<file path="src/rtl/retire_rob.sv">
// retire_rob: in-order reorder buffer that allocates entries at dispatch,
// marks them done on completion, and retires one done head entry per cycle,
// returning the superseded physical tag to the free pool.
//
// Optional feature: define ROB_FLUSH_EN to add the flush input.
//
// Ports:
//   clk, rst                       clock, synchronous active-high reset
//   disp_valid / disp_ready        dispatch handshake (ready = !full)
//   disp_reg_write, disp_rd,
//   disp_rrd, disp_old_tag         dispatched entry payload
//   disp_idx                       index allocated to the offered entry (tail)
//   cmpl_valid, cmpl_idx           execution-done mark
//   push_free_reg, freed_reg       tag returned to the free pool on retire
//   retire_valid, retire_rd,
//   retire_rrd                     commit report (combinational, from head)
//   count, empty, full             occupancy
//   flush (ROB_FLUSH_EN only)      discard all entries at the next edge
module retire_rob #(
    parameter int unsigned DEPTH      = 16,
    parameter int unsigned PREG_WIDTH = 6,
    parameter int unsigned AREG_WIDTH = 5
) (
    input  logic                       clk,
    input  logic                       rst,
`ifdef ROB_FLUSH_EN
    input  logic                       flush,
`endif
    input  logic                       disp_valid,
    output logic                       disp_ready,
    input  logic                       disp_reg_write,
    input  logic [AREG_WIDTH-1:0]      disp_rd,
    input  logic [PREG_WIDTH-1:0]      disp_rrd,
    input  logic [PREG_WIDTH-1:0]      disp_old_tag,
    output logic [$clog2(DEPTH)-1:0]   disp_idx,
    input  logic                       cmpl_valid,
    input  logic [$clog2(DEPTH)-1:0]   cmpl_idx,
    output logic                       push_free_reg,
    output logic [PREG_WIDTH-1:0]      freed_reg,
    output logic                       retire_valid,
    output logic [AREG_WIDTH-1:0]      retire_rd,
    output logic [PREG_WIDTH-1:0]      retire_rrd,
    output logic [$clog2(DEPTH):0]     count,
    output logic                       empty,
    output logic                       full
);

    localparam int unsigned IDX_W = $clog2(DEPTH);
    localparam int unsigned CNT_W = IDX_W + 1;

    // Per-entry state
    logic [DEPTH-1:0]      valid_q, valid_d;
    logic [DEPTH-1:0]      done_q,  done_d;
    logic [DEPTH-1:0]      rw_q,    rw_d;
    logic [AREG_WIDTH-1:0] rd_q    [DEPTH];
    logic [AREG_WIDTH-1:0] rd_d    [DEPTH];
    logic [PREG_WIDTH-1:0] rrd_q   [DEPTH];
    logic [PREG_WIDTH-1:0] rrd_d   [DEPTH];
    logic [PREG_WIDTH-1:0] old_q   [DEPTH];
    logic [PREG_WIDTH-1:0] old_d   [DEPTH];

    // Pointers and occupancy
    logic [IDX_W-1:0] head_q, head_d;
    logic [IDX_W-1:0] tail_q, tail_d;
    logic [CNT_W-1:0] count_q, count_d;

    logic full_w;
    logic disp_fire;
    logic retire_w;
    logic flush_w;

`ifdef ROB_FLUSH_EN
    assign flush_w = flush;
`else
    assign flush_w = 1'b0;
`endif

    // Occupancy flags come straight from the registered count
    assign full_w     = (count_q == CNT_W'(DEPTH));
    assign full       = full_w;
    assign empty      = (count_q == '0);
    assign count      = count_q;
    assign disp_ready = !full_w;
    assign disp_idx   = tail_q;

    // No retire-bypass into a full ROB; reset suppresses the retire so no tag escapes
    assign disp_fire = disp_valid && !full_w;
    assign retire_w  = valid_q[head_q] && done_q[head_q] && !rst;

    // Retire report and tag return; a reg_write to x0 frees the unmapped new tag
    always_comb begin
        retire_valid  = retire_w;
        retire_rd     = '0;
        retire_rrd    = '0;
        push_free_reg = 1'b0;
        freed_reg     = '0;
        if (retire_w) begin
            retire_rd     = rd_q[head_q];
            retire_rrd    = rrd_q[head_q];
            push_free_reg = rw_q[head_q];
            if (rw_q[head_q]) begin
                freed_reg = (rd_q[head_q] != '0) ? old_q[head_q] : rrd_q[head_q];
            end
        end
    end

    // Next-state: completion, retire, dispatch, then flush overriding all
    always_comb begin
        valid_d = valid_q;
        done_d  = done_q;
        rw_d    = rw_q;
        rd_d    = rd_q;
        rrd_d   = rrd_q;
        old_d   = old_q;
        head_d  = head_q;
        tail_d  = tail_q;
        count_d = count_q;

        // Only valid entries can be marked; the tail slot is invalid before its dispatch edge
        if (cmpl_valid && valid_q[cmpl_idx]) begin
            done_d[cmpl_idx] = 1'b1;
        end

        if (retire_w) begin
            valid_d[head_q] = 1'b0;
            done_d[head_q]  = 1'b0;
            head_d          = IDX_W'(head_q + IDX_W'(1));
        end

        if (disp_fire) begin
            valid_d[tail_q] = 1'b1;
            done_d[tail_q]  = 1'b0;
            rw_d[tail_q]    = disp_reg_write;
            rd_d[tail_q]    = disp_rd;
            rrd_d[tail_q]   = disp_rrd;
            old_d[tail_q]   = disp_old_tag;
            tail_d          = IDX_W'(tail_q + IDX_W'(1));
        end

        count_d = CNT_W'(count_q + CNT_W'(disp_fire) - CNT_W'(retire_w));

        if (flush_w) begin
            valid_d = '0;
            done_d  = '0;
            head_d  = '0;
            tail_d  = '0;
            count_d = '0;
        end
    end

    // Control state with synchronous reset
    always_ff @(posedge clk) begin
        if (rst) begin
            valid_q <= '0;
            done_q  <= '0;
            head_q  <= '0;
            tail_q  <= '0;
            count_q <= '0;
        end else begin
            valid_q <= valid_d;
            done_q  <= done_d;
            head_q  <= head_d;
            tail_q  <= tail_d;
            count_q <= count_d;
        end
    end

    // Payload storage; only meaningful while the entry is valid
    always_ff @(posedge clk) begin
        rw_q  <= rw_d;
        rd_q  <= rd_d;
        rrd_q <= rrd_d;
        old_q <= old_d;
    end

endmodule

</file>
<file path="config.mk">
export PLATFORM = asap7
export DESIGN_NAME = retire_rob
export DESIGN_NICKNAME = d
export VERILOG_FILES = /design/src/rtl/retire_rob.sv
export SDC_FILE = /design/constraint.sdc
export NUM_CORES = 1
export LEC_CHECK = 0
export ABC_CLOCK_PERIOD_IN_PS = 1770
export BUFFER_PORTS_ARGS = -buffer_cell BUFx4_ASAP7_75t_R
export CORE_MARGIN = 2
export CORE_UTILIZATION = 67
export CORNER = WC
export CTS_CLUSTER_DIAMETER = 50
export DETAILED_ROUTE_END_ITERATION = 10
export HOLD_SLACK_MARGIN = 15.0
export PLACE_DENSITY = 0.93
export SETUP_SLACK_MARGIN = 40.0
export SKIP_CTS_REPAIR_TIMING = 1
export SYNTH_ARGS = -nofsm -noshare
export SYNTH_HDL_FRONTEND = slang
export SYNTH_SLANG_ARGS = --single-unit
</file>
<file path="constraint.sdc">
# times in ps, capacitances in fF
create_clock -name clk -period 1770 [get_ports clk]
set_input_delay 531 -clock clk [delete_from_list [all_inputs] [get_ports clk]]
set_output_delay 531 -clock clk [all_outputs]
set_load 5 [all_outputs]
</file>
# Word level (Yosys, flattened, before mapping)
# Index checks and enable logic that the tools add are counted.
dict set report totals {
  ff_bits 333
  latchBits 0
  ramBits 0
  rom_bits 0
  input_bits 26
  out_inout_bits 31
  word_cells 131
  mem_count 0
}
dict set report op_classes {
  n_addsub 4
  mul 0
  n_div 0
  n_lt_le_gt_ge 9
  n_eq_ne 1
  shift 0
  muxes 42
  bitwise_logic 9
  n_reduce_logical 12
}
# cell count
set ops {}
lappend ops {{bitwise mux 96 bit} 2}
lappend ops {{bitwise mux 80 bit} 1}
lappend ops {{two-way mux 16 bit} 5}
lappend ops {{two-way mux 6 bit} 9}
lappend ops {{AND 16 bit} 3}
lappend ops {{binary-select mux 6 bit (select 4 bit)} 2}
lappend ops {{inverter 16 bit} 2}
lappend ops {{bitwise OR 16 bit} 2}
lappend ops {{demux 6 bit (select 4 bit)} 1}
lappend ops {{binary-select mux 5 bit (select 4 bit)} 1}
lappend ops {{demux 5 bit (select 4 bit)} 1}
lappend ops {{two-way mux 5 bit} 4}
lappend ops {{binary-select mux 1 bit (select 4 bit)} 4}
lappend ops {{bitwise mux 16 bit} 1}
lappend ops {{less-than comparator 4 x 5 -> 1 bit (second input constant)} 3}
lappend ops {{demux 1 bit (select 4 bit)} 3}
lappend ops {{>= comparator 4 x 1 -> 1 bit (second input constant)} 3}
lappend ops {{>= comparator 5 bit (second input constant)} 2}
lappend ops {{inverter 4 -> 5 bit} 2}
lappend ops {{adder 4 x 1 -> 4 bit (second input constant)} 2}
lappend ops {{logical AND 1 bit} 8}
lappend ops {{two-way mux 1 bit} 8}
lappend ops {{adder 5 x 1 -> 5 bit} 1}
lappend ops {{== test 5 bit (second input constant)} 1}
lappend ops {{other kinds (5)} 6}

# Logic depth before layout (Yosys ltp)
dict set report depth {
  ltp_word 10
  ltp_mapped 16
  mapped_depth_nobuf 13
}

# Worst setup path after synthesis
# OpenSTA, ideal clock, no wires.
dict set report synth_path {
  kind {input -> output}
  startpoint {input port rst}
  endpoint {output port freed_reg[1]}
  t_arrival_ps 852.5
  required_ps 1239.0
  path_slack_ps 386.5
  stages 8
  n_path_buf 3
  cell_sequence {OR2x2 > AO21x1 > BUFx3 > NAND2x1 > OA21x2 > BUFx3 > OA211x2 > BUFx3}
}
dict set report synth_between {
  elab_chain_cells 3
}
# item line_no
set synth_rtl {}
lappend synth_rtl {{start: declaration} 25} ;# input logic rst,
lappend synth_rtl {{zero test 1 bit} 88} ;# assign retire_w = valid_q[head_q] && done_q[head_q] && !rst;
lappend synth_rtl {{logical AND 1 bit} 88}
lappend synth_rtl {{two-way mux 6 bit} 97} ;# if (retire_w) begin
lappend synth_rtl {{end: declaration} 39} ;# output logic [PREG_WIDTH-1:0] freed_reg,
# No other way between the ends.

# Worst setup path after layout
dict set report layout_path {
  startpoint {register head_q[1]}
  endpoint {output port freed_reg[2]}
}
dict set report layout_between {
  elab_chain_cells 8
  elab_cells_between_ends 22
}
# item line_no
set layout_rtl {}
lappend layout_rtl {{start: declaration} 63} ;# logic [IDX_W-1:0] head_q, head_d;
lappend layout_rtl {{start signal: assignment} 156} ;# head_q <= '0;
lappend layout_rtl {{start signal: assignment} 162} ;# head_q <= head_d;
lappend layout_rtl {{inverter 4 -> 5 bit (implied by the code)} 102} ;# freed_reg = (rd_q[head_q] != '0) ? old_q[head_q] : rrd_q[head_q];
lappend layout_rtl {{binary-select mux 5 bit (select 4 bit)} 102}
lappend layout_rtl {{two-way mux 5 bit (implied by the code) (2 in series)} 102}
lappend layout_rtl {{nonzero test 5 bit} 102}
lappend layout_rtl {{two-way mux 6 bit} 102}
lappend layout_rtl {{two-way mux 6 bit} 101} ;# if (rw_q[head_q]) begin
lappend layout_rtl {{two-way mux 6 bit *} 97}
# Mark *: on every way between the ends. The rest lies on a longest branch, timed or not. The select of a mux whose other input is x is not followed.

==> run_results.csv <==
group,metric,value,unit
clocking,cts.sinks,333,
logic_synthesis,synth_comb_area_leader,"compound AO/OA/AOI/OAI gates",
timing,slew_viol_final,0,
timing,setup_tns,0,ps
finish,area_growth,3.37,%
clocking,clk_path_buf_depth,3,
die,die_h,22.8,um
route,drt_iter0_drc,517,
grt,grt_pass1_wl,7940,um
grt,overflow,0,
logic_synthesis,synthFlopType,"DFFHQNx1",
timing,max_slew.worst_pin.slew,261,ps
job,maxCapViolCount,0,
logic_synthesis,syn_area,238,um2
min_path,hold-path-cell-count,1,
timing,relSlewSlack,18.3,%
logic_synthesis,synthXorXnorAreaFrac,0.608,%
clocking,insertion_delay,146,ps
finish,layout-drive-gt1-share,24.2,%
status,status,"finished, final reports clean",
min_path,hold_path.class,"reg -> reg",
route,vias_per_cell,8.24,
grt,grt_max_degree,85,
worst_setup_path,reg2reg_to,"count[4]",
die,num_rows,69,
logic_synthesis,synthArstFlopShare,0,%
power_and_ir_drop,power.leakage,3140,nW
min_path,min_delay_worst_endpoint,"rrd_q[78]",
place,placed_cells,1949,
timing,clock.fmax,646,MHz
die,die_x,22.8,um
route,drc_errors,0,
logic_synthesis,seq_area_frac_synth,40.9,%
timing,fin_ws,223,ps
route,dr_total_vias,16700,
worst_setup_path,start_kind,"flip-flop",
timing,period_share,87.4,%
logic_synthesis,ys_ff_latch,333,
worst_setup_path,crit_path_frequent_cell,"OA21x2",
worst_setup_path,crit_type,"reg -> out",
worst_setup_path,required,1239,ps
logic_synthesis,ys_types,33,
logic_synthesis,syn_area_per_cell,0.125,um2
place,preCtsSetupSlack,232,ps
route,wl_per_cell,2.56,um
grt,grt_pass1_vias,15200,
worst_setup_path,crit_chain,"BUFx5, NOR2x1, AO221x1, OA211x2, OR5x1, OA21x2, OA21x2, BUFx4",
route,ant_nets,0,
timing,rsz0062_at_grt,"no",
logic_synthesis,synth_nets,1935,
finish,layout_commonest_cell,"DFFHQNx1",
worst_setup_path,r2r-start,"head_q[0]",
worst_setup_path,critPathBufInv,2,
timing,worst_clock_skew,12.5,ps
worst_setup_path,worstPathArrival,1016,ps
clocking,cts_tree,"done",
route,dr.pass1.iters,4,
logic_synthesis,synthAdderAreaFrac,0.0859,%
logic_synthesis,ys_warn_count,1,
clocking,h-tree-depth,2,
place,placedInstanceArea,235,um2
logic_synthesis,synth_simple_gate_area_share,24.1,%
finish,layout_common_cells,"DFFHQNx1, AO21x1, NOR2x1",
worst_setup_path,crit_path_end_kind,"output port",
worst_setup_path,rrSetupSlack,802,ps
worst_setup_path,slowest_delay,171,ps
finish,finalNetCount,1881,
die,start_util,68.0,%
clocking,cts_buffers,41,
die,dieArea,521,um2
timing,setup_viol,0,
clocking,clkSlewWorstSetupHoldPaths,24,ps
die,core,349,um2
clocking,clock-root-buffer,"BUFx4",
finish,diodes,0,
worst_setup_path,crit_fanout,70,
place,gp_congestion,0.580,
route,drt-total-wl,5190,um
timing,whs,83.3,ps
finish,n_fill_cell,1629,
place,numPortBuffers,56,
worst_setup_path,slowest_stage,"DFFHQNx3",
logic_synthesis,synth-compound-area-share,24.9,%
power_and_ir_drop,power_density,1950,mW/mm2
power_and_ir_drop,vdd_drop_max,0.000560,V
grt,grt_use_total,11.5,%
logic_synthesis,syn_inst,1908,
place,dp.final_hpwl,3210,um
timing,hold_viol_final,0,
finish,stdcell_count,2025,
timing,period_needed,1547,ps
finish,fin_area,246,um2
worst_setup_path,reg2reg_depth,13,
worst_setup_path,cp_top_family,"simple AND/OR/NAND/NOR gates",
min_path,holdCritStartpoint,"rrd_q[78]",
die,io_pins,57,
[state kept, by name (all words and copies together) (netlist names)]
register,count
rd_q,80
disp_idx,4
head_q,4
valid_q,16
count,5
old_q,96
rrd_q,96
rw_q,16
done_q,16
[cell usage after synthesis (all sizes together) (7+ instances only)]
master,instances,area [um2]
DFFHQN,333,97.1
AO21,326,28.5
NOR2,257,22.5
BUF,182,14.9
INV,168,7.41
OA211,136,15.9
NAND2,125,10.9
AND3,96,8.40
AND2,84,7.35
OR3,56,4.90
OA21,30,3.06
AO211,16,3.73
OR4,15,1.53
AO221,12,1.75
OAI22,12,1.75
AOI21,10,1.17
XNOR2,9,1.44
OR2,8,0.700
AND4,7,0.714
[area by class of cell]
class                   instances  area (um2)  share of cell area (%)
clock inverters                 3       0.248                   0.101
multi-input cells            1225         118                    48.1
well taps                     138        4.02                    1.64
flip-flops and latches        333        97.2                    39.6
clock buffers                  73        10.6                    4.30
repair buffers                 85        7.99                    3.25
inverters                     168        7.42                    3.02
[metal layers]
| layer | global-route usage, % | vias up | wire length, um |
|---|---|---|---|
| M1 | - | 6283 | - |
| M2 | 25.5 | 8914 | 1650 |
| M3 | 24.8 | 1331 | 2610 |
| M4 | 2.72 | 155 | 761 |
| M5 | 2.50 | 0 | 160 |
| M6 | 0 | 0 | 0 |
| M7 | 0 | - | 0 |
[power by group]
group	switching, mW	internal [mW]	total [mW]
registers	0.0180	0.222	0.241
clock network	0.0629	0.0858	0.149
logic	0.0362	0.0499	0.0881
[how the worst max path moves through the flow]
stage / start / end / cells past startpoint
global route: head_q[1] / freed_reg[1] / 8
CTS: rst / freed_reg[1] / 7
detailed placement: rst / freed_reg[1] / 7
floorplan: rst / freed_reg[1] / 8
global placement: rst / freed_reg[5] / 7
finish: head_q[1] / freed_reg[2] / 8
[metrics by stage]
stage          util (%)  power (mW)
6_report           70.3       0.478
4_1_cts            70.3       0.476
2_1_floorplan         -       0.322
5_1_grt            70.3       0.489
3_5_place_dp       67.2       0.333
3_3_place_gp       67.2       0.332
[kinds of logic (layout without fill, tap and decap cells)]
kind of cell,Yosys count,in the layout
fa+ha+maj,1,1
xor+xnor,9,9
compound gates,565,565
flops,333,333
simple gates,650,650
buf+inv,350,329
(Power assumes the default switching activity.)
